## src/rtl/multicycle_control.sv

```systemverilog
// rtl/multicycle_control.sv - main control FSM of the multicycle RV32I core
// Moore strobes decoded from the state register; retired-instruction counter on completion.
module multicycle_control #(
    parameter int COUNT_W         = 32,
    parameter bit HALT_ON_ILLEGAL = 1'b0
) (
    input  logic               clockCPU,
    input  logic               reset,
    input  logic [31:0]        iInst,
    output logic               oRegWrite,
    output logic [1:0]         oALUSrcA,
    output logic [1:0]         oALUSrcB,
    output logic [1:0]         oALUOp,
    output logic               oMemRead,
    output logic               oMemWrite,
    output logic               oMemtoReg,
    output logic               oIoD,
    output logic               oIRWrite,
    output logic               oPCWrite,
    output logic               oPCWriteCond,
    output logic               oPCSource,
    output logic               oIllegal,
    output logic [3:0]         oState,
    output logic [COUNT_W-1:0] oRetired
);

    typedef enum logic [3:0] {
        S_IDLE     = 4'd0,
        S_FETCH    = 4'd1,
        S_DECODE   = 4'd2,
        S_MEMADR   = 4'd3,
        S_MEMREAD  = 4'd4,
        S_MEMWB    = 4'd5,
        S_MEMWRITE = 4'd6,
        S_EXEC_R   = 4'd7,
        S_EXEC_I   = 4'd8,
        S_ALUWB    = 4'd9,
        S_BRANCH   = 4'd10,
        S_ILLEGAL  = 4'd11
    } state_e;

    localparam logic [6:0] OP_LOAD   = 7'b0000011;
    localparam logic [6:0] OP_STORE  = 7'b0100011;
    localparam logic [6:0] OP_RTYPE  = 7'b0110011;
    localparam logic [6:0] OP_ITYPE  = 7'b0010011;
    localparam logic [6:0] OP_BRANCH = 7'b1100011;

    state_e               state_q, state_d;
    logic [COUNT_W-1:0]   retired_q, retired_d;
    logic [6:0]           opcode;
    logic [2:0]           funct3;
    logic                 retire;
    logic                 unused_inst;

    assign opcode      = iInst[6:0];
    assign funct3      = iInst[14:12];
    assign unused_inst = &{1'b0, iInst[31:15], iInst[11:7]};

    always_ff @(posedge clockCPU or posedge reset) begin
        if (reset) begin
            state_q   <= S_IDLE;
            retired_q <= '0;
        end else begin
            state_q   <= state_d;
            retired_q <= retired_d;
        end
    end

    // Every completing state returns to FETCH, so retirement is simply "in a completing state".
    assign retire = (state_q == S_MEMWB) || (state_q == S_MEMWRITE) ||
                    (state_q == S_ALUWB) || (state_q == S_BRANCH);

    always_comb begin
        retired_d = retire ? retired_q + COUNT_W'(1) : retired_q;
    end

    always_comb begin
        state_d = S_FETCH;
        case (state_q)
            S_IDLE:     state_d = S_FETCH;
            S_FETCH:    state_d = S_DECODE;
            S_DECODE: begin
                if (opcode == OP_LOAD || opcode == OP_STORE)
                    state_d = S_MEMADR;
                else if (opcode == OP_RTYPE)
                    state_d = S_EXEC_R;
                else if (opcode == OP_ITYPE)
                    state_d = S_EXEC_I;
                else if (opcode == OP_BRANCH && funct3 == 3'b000)
                    state_d = S_BRANCH;
                else
                    state_d = S_ILLEGAL;
            end
            S_MEMADR:   state_d = opcode[5] ? S_MEMWRITE : S_MEMREAD;
            S_MEMREAD:  state_d = S_MEMWB;
            S_MEMWB:    state_d = S_FETCH;
            S_MEMWRITE: state_d = S_FETCH;
            S_EXEC_R:   state_d = S_ALUWB;
            S_EXEC_I:   state_d = S_ALUWB;
            S_ALUWB:    state_d = S_FETCH;
            S_BRANCH:   state_d = S_FETCH;
            S_ILLEGAL:  state_d = HALT_ON_ILLEGAL ? S_ILLEGAL : S_FETCH;
            default:    state_d = S_FETCH;
        endcase
    end

    always_comb begin
        oRegWrite    = 1'b0;
        oALUSrcA     = 2'b00;
        oALUSrcB     = 2'b00;
        oALUOp       = 2'b00;
        oMemRead     = 1'b0;
        oMemWrite    = 1'b0;
        oMemtoReg    = 1'b0;
        oIoD         = 1'b0;
        oIRWrite     = 1'b0;
        oPCWrite     = 1'b0;
        oPCWriteCond = 1'b0;
        oPCSource    = 1'b0;
        oIllegal     = 1'b0;
        case (state_q)
            S_FETCH: begin
                oMemRead = 1'b1;
                oIRWrite = 1'b1;
                oALUSrcB = 2'b01;
                oPCWrite = 1'b1;
            end
            S_DECODE: begin
                oALUSrcA = 2'b10;
                oALUSrcB = 2'b10;
            end
            S_MEMADR: begin
                oALUSrcA = 2'b01;
                oALUSrcB = 2'b10;
            end
            S_MEMREAD: begin
                oMemRead = 1'b1;
                oIoD     = 1'b1;
            end
            S_MEMWB: begin
                oRegWrite = 1'b1;
                oMemtoReg = 1'b1;
            end
            S_MEMWRITE: begin
                oMemWrite = 1'b1;
                oIoD      = 1'b1;
            end
            S_EXEC_R: begin
                oALUSrcA = 2'b01;
                oALUOp   = 2'b10;
            end
            S_EXEC_I: begin
                oALUSrcA = 2'b01;
                oALUSrcB = 2'b10;
                oALUOp   = 2'b11;
            end
            S_ALUWB: oRegWrite = 1'b1;
            S_BRANCH: begin
                oALUSrcA     = 2'b01;
                oALUOp       = 2'b01;
                oPCWriteCond = 1'b1;
                oPCSource    = 1'b1;
            end
            S_ILLEGAL: oIllegal = 1'b1;
            default: ;
        endcase
    end

    assign oState   = state_q;
    assign oRetired = retired_q;

endmodule

```

## config.mk

```make
export PLATFORM = asap7
export DESIGN_NAME = multicycle_control
export DESIGN_NICKNAME = d
export VERILOG_FILES = /design/src/rtl/multicycle_control.sv
export SDC_FILE = /design/constraint.sdc
export NUM_CORES = 1
export LEC_CHECK = 0
export ABC_AREA = 1
export BUFFER_PORTS_ARGS = -buffer_cell BUFx2_ASAP7_75t_R
export CORE_ASPECT_RATIO = 1.2
export CORE_MARGIN = 1
export CORE_UTILIZATION = 50
export CORNER = WC
export CTS_BUF_LIST = BUFx4_ASAP7_75t_R
export CTS_CLUSTER_SIZE = 25
export DETAILED_ROUTE_END_ITERATION = 6
export GPL_ROUTABILITY_DRIVEN = 0
export PLACE_DENSITY = 0.77
export SYNTH_ARGS = -nofsm -noshare
export SYNTH_HDL_FRONTEND = slang
export SYNTH_SLANG_ARGS = --single-unit
```

## constraint.sdc

```tcl
# times in ps, capacitances in fF
create_clock -name clockCPU -period 972 [get_ports clockCPU]
set_input_delay 243 -clock clockCPU [delete_from_list [all_inputs] [get_ports clockCPU]]
set_output_delay 243 -clock clockCPU [all_outputs]
set_load 3 [all_outputs]
```

; Word-level counts from Yosys, hierarchy flattened
; Cells that the tools add are included.
[totals]
latchBits = 0
mem_bits_rw = 0
elab_cells = 48
out_inout_bits = 52
mem_bits_ro = 0
register_bits = 36
memories = 0
[classes]
addsub = 1
muxes = 17
n_shift = 0
div_mod_pow = 0
n_eq_ne = 16
bitwise_logic = 0
order_cmp = 0
n_reduce_logical = 12
n_mul = 0
[ops]
columns = cell, n
row1 = $add 32x1->32 const B, 1
row2 = $pmux 4 s5, 1
row3 = $eq 4x3->1 const B, 4
row4 = $eq 4x4->1 const B, 4
row5 = $eq 7x6->1 const B, 2
row6 = $mux 1, 9
row7 = $eq 4x2->1 const B, 2
row8 = $mux 4, 2
row9 = $pmux 2 s2, 2
row10 = $reduce_or 2->1, 4
row11 = $eq 7x2->1 const B, 1
row12 = $eq 7x5->1 const B, 1
row13 = $eq 7x7->1 const B, 1
row14 = $pmux 2 s3, 1
row15 = $eq 4x1->1 const B, 1
row16 = $logic_or 1x1->1, 4
row17 = $mux 2, 2
row18 = $reduce_or 4->1, 1
row19 = $logic_not 3->1, 1
row20 = $reduce_or 3->1, 1
row21 = $logic_and 1x1->1, 1

; Longest topological paths before layout
; Gate-level depths: netlist of run 1.
[depth]
depth_word = 7
mapped_depth = 8
ltp_nobuf = 7

; Least setup slack after synthesis of run 1
; No wires, ideal clock.
[synth_path]
path_type = register to output
from = register state_q[1], in the netlist oState[1]
to = output port oMemRead
slack_ps = 430.4
required_time_ps = 729.0
stages_incl_launch_ff = 6
t_arrival_ps = 298.6
cell_sequence = DFFASRHQNx1 BUFx4f INVx1 NOR2x1 AND2x2 AO21x1
[synth_between]
elab_chain_cells = 3
elab_cells_between_ends = 4
cone_classes = eq/ne: 2 / mux: 1 / reduce/logical: 1
[synth_rtl]
columns = item, line
row1 = "start, declared", 48  ; state_e state_q, state_d;
row2 = "start signal, assigned", 64  ; state_q <= state_d;
row3 = $eq 4x1->1 / $eq 4x3->1 (equally long branches), 121  ; case (state_q)
row4 = $reduce_or 2->1 (no line) *, --
row5 = $mux 1 *, 121
row6 = "end, declared", 14  ; output logic oMemRead,
; Every way passes the cells marked *; elsewhere a longest branch is shown, timed or not.

; Worst setup path after layout of run 1
; Ends and elaborated chain as after synthesis.

==> results.md, run 1 <==
- RSZ-0062 raised after global routing: false
- Hold path startpoint: oRetired[4]
- Hold Path End: oRetired[4]
- Max IR drop VDD: 0.935 mV
- Number of global-route vias before repair: 2778
- Core Area: 79.3 um^2
- Worst hold path class: flip-flop to flip-flop
- Gr ovfl total: 0
- Die Wd: 10.2 um
- Status: complete, no violations
- Vias: 2721
- Post-route ant nets: 0
- Worst rel slew slack: 0.227
- Synth Area per Inst: 0.124 um^2
- Die area: 122 um^2
- Fin. Hold Viols: 0
- Endpoints failing setup: 0
- Top-area cell type share of the netlist area: 0.335
- Fin crit share: 0.688
- Largest net degree at the start of global routing: 37
- Measured slew at the worst slew-check pin: 247 ps
- RR Startpoint: oState[2]
- Top-level I/O count: 86
- Detail Placement HPWL: 605 um
- F_max: 1.50 GHz
- Initial Utilization: 0.513
- Critical Path RT: 729 ps
- Row count: 36
- Synth area leader: DFFASRHQNx1
- R2R cell count: 5
- R2R Path End: oRetired[18]
- Initial DRC count: 27
- R2R setup slack: 481 ps
- Leakage Power: 466 nW
- Most frequent cells in the layout: NOR2x1, BUFx2, INVx1, NAND2x1
- Total of max-cap violations: 0
- CP startpoint: oState[1]
- Synth unique cells: 31
- Wire length per cell: 1.45 um
- DRC viols: 0
- N_diodes: 0
- First drt pass iteration count: 3
- # fillers: 478
- Hold_buf cts: 0
- CTS max path bufs: 2
- Most common cell after layout, fill and taps aside: NOR2x1
- Worst Clk Skew: 4.55 ps
- Synth top area cells: DFFASRHQNx1, NOR2x1, NAND2x1
- Post-CTS Resized: 0
- Crit path launch type: flip-flop
- Num CTS Buffers: 5
- Clock Pin Slew Worst Setup and Hold Paths: 32 ps
- TritonCTS clock tree: done
- WP data arrival: 425 ps
- YS warnings: 1
- Fraction of layout cells with a size suffix above 1: 0.269
- WL M2: 233 um
- Syn Inst Count: 327
- Crit Path Category: flip-flop to primary output
- # Post-CTS Setup Buffers: 0
- M3 WL post-DR: 392 um
- CTS Root Cell: BUFx4
- Worst skew pair latency: 79 ps
- Pwr dens: 2380 nW/um^2
- Maximum fanout along the worst path: 8
- IO buf count: 63
- DIE HEIGHT: 11.9 um
- M4 wire length: 52 um
- Register area share after synthesis: 0.335
- Final #Nets: 457
- Final TNS setup: 0 ps
- GRT Util Overall: 0.0774
- CTS sink count: 36
- P&R area growth vs syn: 19.3%
- Final wirelength: 721 um
- Max-slew violations: 0
- Hold path depth: 1
- Synth Register Bits: 36
- Vias/cell: 5.49
- Syn Std Cell Area: 40.7 um^2
- WHS: 106 ps
- Worst Setup End Kind: primary output
- Fin crit period: 668 ps
- First-pass GRT wire length: 1190 um
- H-tree levels: 2
==> metal layers <==
layer / track usage / part of all wire / vias to the layer above
M7: 0 / 0 / -
M6: 0 / 0 / 0
M5: 0.0302 / 0.060 / 0
M4: 0.0217 / 0.072 / 47
M3: 0.178 / 0.54 / 122
M2: 0.144 / 0.32 / 1441
M1: - / - / 1111
==> worst max-delay path: stages, from the launching register on <==
cell	delay, ps
DFFASRHQNx1	146
INVx1	48
NOR2x1	32
AND2x2	47
AO21x1	34
BUFx2	37
==> flip-flops by register name, summed over array words and instances, names as in the netlist <==
name / flops
oRetired: 32
oState: 4
==> final cells by class <==
type,count,area (um^2),area share
clock buffer,5,0.510,0.0105
clock inverter,3,0.175,0.00361
inverter,65,2.99,0.0616
multi-input combinational,216,22.9,0.473
sequential,36,13.6,0.281
tap,72,2.10,0.0433
tie,36,1.57,0.0325
timing repair buffer,63,4.59,0.0947
==> cells in the mapped netlist (all sizes together) <==
master and count:
NOR3 8, AND3 6, XOR2 16, AND4 1, OAI21 5, OA21 3, BUF 9, NAND3 10
OA22 1, DFFASRHQN 36, OR3 1, AOI22 1, AO21 4, TIEHI 1, AND2 5, NAND2 52
INV 65, OR2 1, AOI21 12, XNOR2 2, NOR2 87, OA211 1
==> worst max-delay path by stage <==
stage          endpoint
6_report       oMemRead
5_1_grt        oMemRead
4_1_cts        oMemRead
3_5_place_dp   oMemRead
3_3_place_gp   oMemRead
2_1_floorplan  oMemRead
==> cells by family (layout without fill, tap and decap cells) <==
group | after synthesis | in the layout | synth area share
AND/OR/NAND/NOR | 171 | 171 | 0.417
buffers and inverters | 74 | 136 | 0.0996
flip-flops | 36 | 36 | 0.335
AO/OA/AOI/OAI | 27 | 27 | 0.0749
XOR/XNOR | 18 | 18 | 0.0717
other | 1 | 36 | 0.00108
==> power by group <==
part | switching [mW] | total [mW] | internal, mW
sequential | 0.00728 | 0.0355 | 0.0281
clock | 0.0118 | 0.0197 | 0.00791
combinational | 0.0371 | 0.0604 | 0.0230
==> per-stage QoR <==
| stage | total power, mW | utilization | worst slack, ps | cells | instance area [um^2] |
|---|---|---|---|---|---|
| final | 0.116 | 0.612 | 304 | 496 | 48.5 |
| after global routing | 0.121 | 0.612 | 285 | 496 | 48.5 |
| after CTS | 0.117 | 0.612 | 303 | 496 | 48.5 |
| after detailed placement | 0.0970 | 0.604 | 396 | 488 | 47.8 |
| after global placement | 0.0966 | 0.604 | 397 | 488 | 47.8 |
| after floorplan | 0.0900 | - | 430 | 362 | 42.2 |
Power figures use the tool's default switching activity.
==> run 2, diff against run 1 <==
--- a/config.mk
+++ b/config.mk
@@ -15,7 +15,7 @@
 export CTS_CLUSTER_SIZE = 25
 export DETAILED_ROUTE_END_ITERATION = 6
 export GPL_ROUTABILITY_DRIVEN = 0
-export PLACE_DENSITY = 0.77
+export PLACE_DENSITY = 0.8
 export SYNTH_ARGS = -nofsm -noshare
 export SYNTH_HDL_FRONTEND = slang
 export SYNTH_SLANG_ARGS = --single-unit
==> constraint.sdc (replaced) <==
# times in ps, capacitances in fF
create_clock -name clockCPU -period 577 [get_ports clockCPU]
set_input_delay 144.25 -clock clockCPU [delete_from_list [all_inputs] [get_ports clockCPU]]
set_output_delay 144.25 -clock clockCPU [all_outputs]
set_load 3 [all_outputs]
==> results.md, run 2 (synthesized netlist as in run 1, its figures left out) <==
- Non-Filler Instances: 497 (was 496)
- RSZ-0062 raised after global routing: false (unchanged)
- WP data arrival: 409 ps (was 425 ps)
- Hold path startpoint: oRetired[4] (unchanged)
- P&R area growth vs syn: 19.6% (was 19.3%)
- M4 wire length: 51 um (was 52 um)
- Worst path max stage delay: 135 ps (was 146 ps)
- Most frequent cells in the layout: NOR2x1, BUFx2, INVx1, NAND2x1 (unchanged)
- Vias: 2780 (was 2721)
- Uppermost layer routed: M5 (unchanged)
- Critical path buffer and inverter count: 2 (unchanged)
- Post-route ant nets: 0 (unchanged)
- Most common cell after layout, fill and taps aside: NOR2x1 (unchanged)
- Initial Utilization: 0.513 (unchanged)
- Number of global-route vias before repair: 2833 (was 2778)
- Measured slew at the worst slew-check pin: 243 ps (was 247 ps)
- R2R setup slack: 118 ps (was 481 ps)
- Fraction of layout cells with a size suffix above 1: 0.271 (was 0.269)
- Fin crit share: 0.958
- Core Area: 79.3 um^2 (unchanged)
- M3 WL post-DR: 400 um (was 392 um)
- Placed instance count: 492 (was 488)
- DIE HEIGHT: 11.9 um (unchanged)
- Wire length per cell: 1.46 um (was 1.45 um)
- TritonCTS clock tree: done (unchanged)
- Fin crit period: 553 ps
- Detail Placement HPWL: 620 um (was 605 um)
- Max-slew violations: 0 (unchanged)
- Crit Path Category: flip-flop to primary output (unchanged)
- N_diodes: 0 (unchanged)
- Vias/cell: 5.59 (was 5.49)
- DRC viols: 0 (unchanged)
- Post-CTS Resized: 0 (unchanged)
- Num CTS Buffers: 5 (unchanged)
- Final TNS setup: 0 ps (unchanged)
- Leakage Power: 471 nW (was 466 nW)
- WL M2: 229 um (was 233 um)
- Status: complete, no violations (unchanged)
- RR Startpoint: oState[2] (unchanged)
- R2R cell count: 6 (was 5)
- Maximum fanout along the worst path: 7 (was 8)
- Die Wd: 10.2 um (unchanged)
- GRT Util Overall: 0.0783 (was 0.0774)
- # fillers: 447 (was 478)
- F_max: 1.81 GHz
- Max IR drop VDD: 1.54 mV (was 0.935 mV)
- H-tree levels: 2 (unchanged)
- Largest net degree at the start of global routing: 37 (unchanged)
- Worst Clk Skew: 5.17 ps (was 4.55 ps)
- First-pass GRT wire length: 1220 um (was 1190 um)
- Total of max-cap violations: 0 (unchanged)
- Placed cell areas: 48.1 um^2 (was 47.8 um^2)
- Die area: 122 um^2 (unchanged)
- Gr ovfl total: 0 (unchanged)
- Fin. Hold Viols: 0 (unchanged)
- Worst Setup End Kind: primary output (unchanged)
- Critical path's slowest cell: DFFASRHQNx1 (unchanged)
- Worst hold path class: flip-flop to flip-flop (unchanged)
- Hold_buf cts: 0 (unchanged)
- Hold path depth: 1 (unchanged)
- # Post-CTS Setup Buffers: 0 (unchanged)
- Pwr dens: 4000 nW/um^2 (was 2380 nW/um^2)
- Clock Pin Slew Worst Setup and Hold Paths: 30 ps (was 32 ps)
- Hold Path End: oRetired[4] (unchanged)
- R2R Path End: oRetired[11] (was oRetired[18])
- Crit path launch type: flip-flop (unchanged)
- Largest register FFs: 32 (unchanged)
- First drt pass iteration count: 2 (was 3)
- CTS max path bufs: 2 (unchanged)
- Top-level I/O count: 86 (unchanged)
- Worst path cell trace: NAND2x1, INVx1, AND2x2, AO21x1, BUFx2 (was INVx1, NOR2x1, AND2x2, AO21x1, BUFx2)
- Initial DRC count: 26 (was 27)
- IO buf count: 63 (unchanged)
- Row count: 36 (unchanged)
- CP delay by family, top: flip-flops (unchanged)
- Final #Nets: 461 (was 457)
- Endpoints failing setup: 0 (unchanged)
- Final wirelength: 727 um (was 721 um)
- Worst skew pair latency: 79 ps (about the same)
- Worst rel slew slack: 0.240 (was 0.227)
- Final non-filler cell area: 48.7 um^2 (was 48.5 um^2)
- CTS sink count: 36 (unchanged)
- Fin util: 0.614 (was 0.612)
- CTS Root Cell: BUFx4 (unchanged)
- Critical Path RT: 433 ps (was 729 ps)
run 2: layout make-up:
class / instances / area [um^2] / area share
Timing Repair Buffer: 67 / 4.90 / 0.101
Multi-Input combinational cell: 216 / 22.9 / 0.471
Tie cell: 36 / 1.57 / 0.0324
Inverter: 65 / 2.99 / 0.0614
Sequential cell: 36 / 13.6 / 0.280
Clock buffer: 5 / 0.510 / 0.0105
Tap cell: 72 / 2.10 / 0.0432
run 2: per-stage QoR:
stage	worst slack (ps)	hold WS (ps)	power, mW
6_report	24.1	107	0.195
4_1_cts	22.8	107	0.196
5_1_grt	9.74	114	0.203
3_5_place_dp	112	107	0.167
3_3_place_gp	113	107	0.166
2_1_floorplan	134	103	0.151
run 2: worst max-delay path by stage:
stage / from / end / slack (ps) / depth (start not counted)
after floorplan: oState[1] / oMemRead / 134 / 5
final: oState[2] / oMemRead / 24 / 5
after global routing: oState[2] / oMemRead / 10 / 5
after CTS: oState[2] / oMemRead / 23 / 5
after global placement: oState[2] / oMemRead / 113 / 5
after detailed placement: oState[2] / oMemRead / 112 / 5
run 2: report_power, final:
group | leakage (nW) | switching, mW | internal, mW
sequential | 68.9 | 0.0107 | 0.0475
combinational | 394 | 0.0652 | 0.0416
clock | 8.25 | 0.0171 | 0.0123
run 2: per-layer routing:
metal / track usage / vias to the layer above
M1: - / 1117
M2: 0.146 / 1482
M3: 0.179 / 137
M4: 0.0248 / 44
M5: 0.0295 / 0
M6: 0 / 0
M7: 0 / -
==> run 3, diff against run 2 <==
--- a/config.mk
+++ b/config.mk
@@ -15,7 +15,9 @@
 export CTS_CLUSTER_SIZE = 25
 export DETAILED_ROUTE_END_ITERATION = 6
 export GPL_ROUTABILITY_DRIVEN = 0
+export GPL_TIMING_DRIVEN = 0
 export PLACE_DENSITY = 0.8
 export SYNTH_ARGS = -nofsm -noshare
 export SYNTH_HDL_FRONTEND = slang
 export SYNTH_SLANG_ARGS = --single-unit
+export TNS_END_PERCENT = 50
==> results.md, run 3 (synthesized netlist as in run 1, its figures left out) <==
- Status: complete, no violations (unchanged)
- Post-route ant nets: 0 (unchanged)
- # fillers: 457 (was 447)
- Total of max-cap violations: 0 (unchanged)
- Power Total: 0.212 mW (was 0.195 mW)
- CTS max path bufs: 2 (unchanged)
- P&R area growth vs syn: 22.7% (was 19.6%)
- Critical Path RT: 433 ps (about the same)
- Leakage Power: 502 nW (was 471 nW)
- Top-level I/O count: 86 (unchanged)
- Measured slew at the worst slew-check pin: 124 ps (was 243 ps)
- Initial Utilization: 0.513 (unchanged)
- Number of global-route vias before repair: 2859 (was 2833)
- N_diodes: 0 (unchanged)
- Most common cell after layout, fill and taps aside: NOR2x1 (unchanged)
- Area of the multi-input gates: 22.9 um^2 (unchanged)
- Clock Power Share: 0.166 (was 0.151)
- Register area: 13.6 um^2 (unchanged)
- Endpoints failing setup: 0 (unchanged)
- Final non-filler cell area: 49.9 um^2 (was 48.7 um^2)
- Worst Setup End Kind: primary output (unchanged)
- Fin crit period: 538 ps (was 553 ps)
- H-tree levels: 2 (unchanged)
- R2R setup slack: 158 ps (was 118 ps)
- R2R cell count: 6 (unchanged)
- RSZ-0062 raised after global routing: false (unchanged)
- Clock Pin Slew Worst Setup and Hold Paths: 35 ps (was 30 ps)
- Worst Clk Skew: 5.92 ps (was 5.17 ps)
- Hold_buf cts: 0 (unchanged)
- Core Area: 79.3 um^2 (unchanged)
- TritonCTS clock tree: done (unchanged)
- Final wirelength: 731 um (was 727 um)
- First-pass GRT wire length: 1220 um (about the same)
- Maximum fanout along the worst path: 6 (was 7)
- Largest register FFs: 32 (unchanged)
- Max-slew violations: 0 (unchanged)
- Wire length per cell: 1.44 um (was 1.46 um)
- RR Startpoint: oRetired[4] (was oState[2])
- R2R Path End: oRetired[22] (was oRetired[11])
- Crit Path Category: flip-flop to primary output (unchanged)
- IO buf count: 63 (unchanged)
- Largest net degree at the start of global routing: 20 (was 37)
- CP startpoint: oState[3] (was oState[2])
- Most frequent cells in the layout: NOR2x1, BUFx2, INVx1, NAND2x1 (unchanged)
- F_max: 1.86 GHz (was 1.81 GHz)
- Switch Pwr: 0.0976 mW (was 0.0930 mW)
- First drt pass iteration count: 3 (was 2)
- Fin util: 0.630 (was 0.614)
- Initial DRC count: 40 (was 26)
- Vias: 2786 (was 2780)
- WHS: 86.2 ps (was 107 ps)
- Gr ovfl total: 0 (unchanged)
- Max IR drop VDD: 1.52 mV (was 1.54 mV)
- Placed cell areas: 49.1 um^2 (was 48.1 um^2)
- Detail Placement HPWL: 624 um (was 620 um)
- Worst rel slew slack: 0.613 (was 0.240)
- Fin. Hold Viols: 0 (unchanged)
- CTS Root Cell: BUFx4 (unchanged)
- Final #Nets: 467 (was 461)
- Vias/cell: 5.51 (was 5.59)
- Pwr dens: 4240 nW/um^2 (was 4000 nW/um^2)
- DIE HEIGHT: 11.9 um (unchanged)
- CTS sink count: 36 (unchanged)
- Crit path launch type: flip-flop (unchanged)
- Final TNS setup: 0 ps (unchanged)
- WP data arrival: 394 ps (was 409 ps)
- Flop pwr share: 0.257 (was 0.299)
- Switch share: 0.461 (was 0.477)
- Num CTS Buffers: 5 (unchanged)
- Post-CTS Resized: 0 (unchanged)
- Comb pwr share: 0.577 (was 0.550)
- Row count: 36 (unchanged)
- Die Wd: 10.2 um (unchanged)
- Cell-internal power: 0.113 mW (was 0.101 mW)
- Fin crit share: 0.932 (was 0.958)
- Worst hold path class: input port to async pin (was flip-flop to flip-flop)
- Worst skew pair latency: 80 ps (was 79 ps)
- # Post-CTS Setup Buffers: 0 (unchanged)
- GRT Util Overall: 0.0782 (was 0.0783)
- Fraction of layout cells with a size suffix above 1: 0.286 (was 0.271)
- DRC viols: 0 (unchanged)
- Die area: 122 um^2 (unchanged)
run 3: cell count changes in the layout (fill, tap and decap cells not counted), sizes merged:
cell,previous run,this run
BUF,72,79
INV,65,67
run 3: critical path, cell delays in order (launching register included):
cell	delay, ps
DFFASRHQNx1	129
NAND2x1	30
INVx1	37
AND2x2	48
AO21x1	34
BUFx2	36
run 3: worst max path at each step:
stage               end  slack (ps)
2_1_floorplan  oMemRead         134
3_3_place_gp   oMemRead         131
3_5_place_dp   oMemRead         130
4_1_cts        oMemRead          39
5_1_grt        oMemRead          26
6_report       oMemRead          39
run 3: area by class of cell:
cell class / count / share of cell area
Clock buffer: 6 / 0.0123
Multi-Input combinational cell: 216 / 0.460
Inverter: 65 / 0.0599
Timing Repair Buffer: 64 / 0.0967
Buffer: 9 / 0.0216
Clock inverter: 2 / 0.00263
Tie cell: 36 / 0.0316
Tap cell: 72 / 0.0421
Sequential cell: 36 / 0.274
run 3: per-stage QoR:
stage / std cells / worst slack [ps]
CTS: 506 / 39.3
floorplan: 362 / 134
finish: 506 / 39.2
global placement: 497 / 131
detailed placement: 498 / 130
global route: 506 / 26.2
run 3: layer usage:
layer	wire length, um	up-vias	part of all wire	global-route usage
M5	42	0	0.057	0.0281
M3	398	131	0.54	0.179
M6	0	0	0	0
M4	55	47	0.075	0.0262
M7	0	-	0	0
M2	233	1475	0.32	0.145
M1	-	1133	-	-
run 3: power groups by stage:
stage	clock network, mW	registers [mW]	logic (mW)
2_1_floorplan	0	0.0549	0.0965
3_3_place_gp	0	0.0555	0.122
3_5_place_dp	0	0.0556	0.123
4_1_cts	0.0356	0.0545	0.123
5_1_grt	0.0374	0.0549	0.128
6_report	0.0352	0.0544	0.122
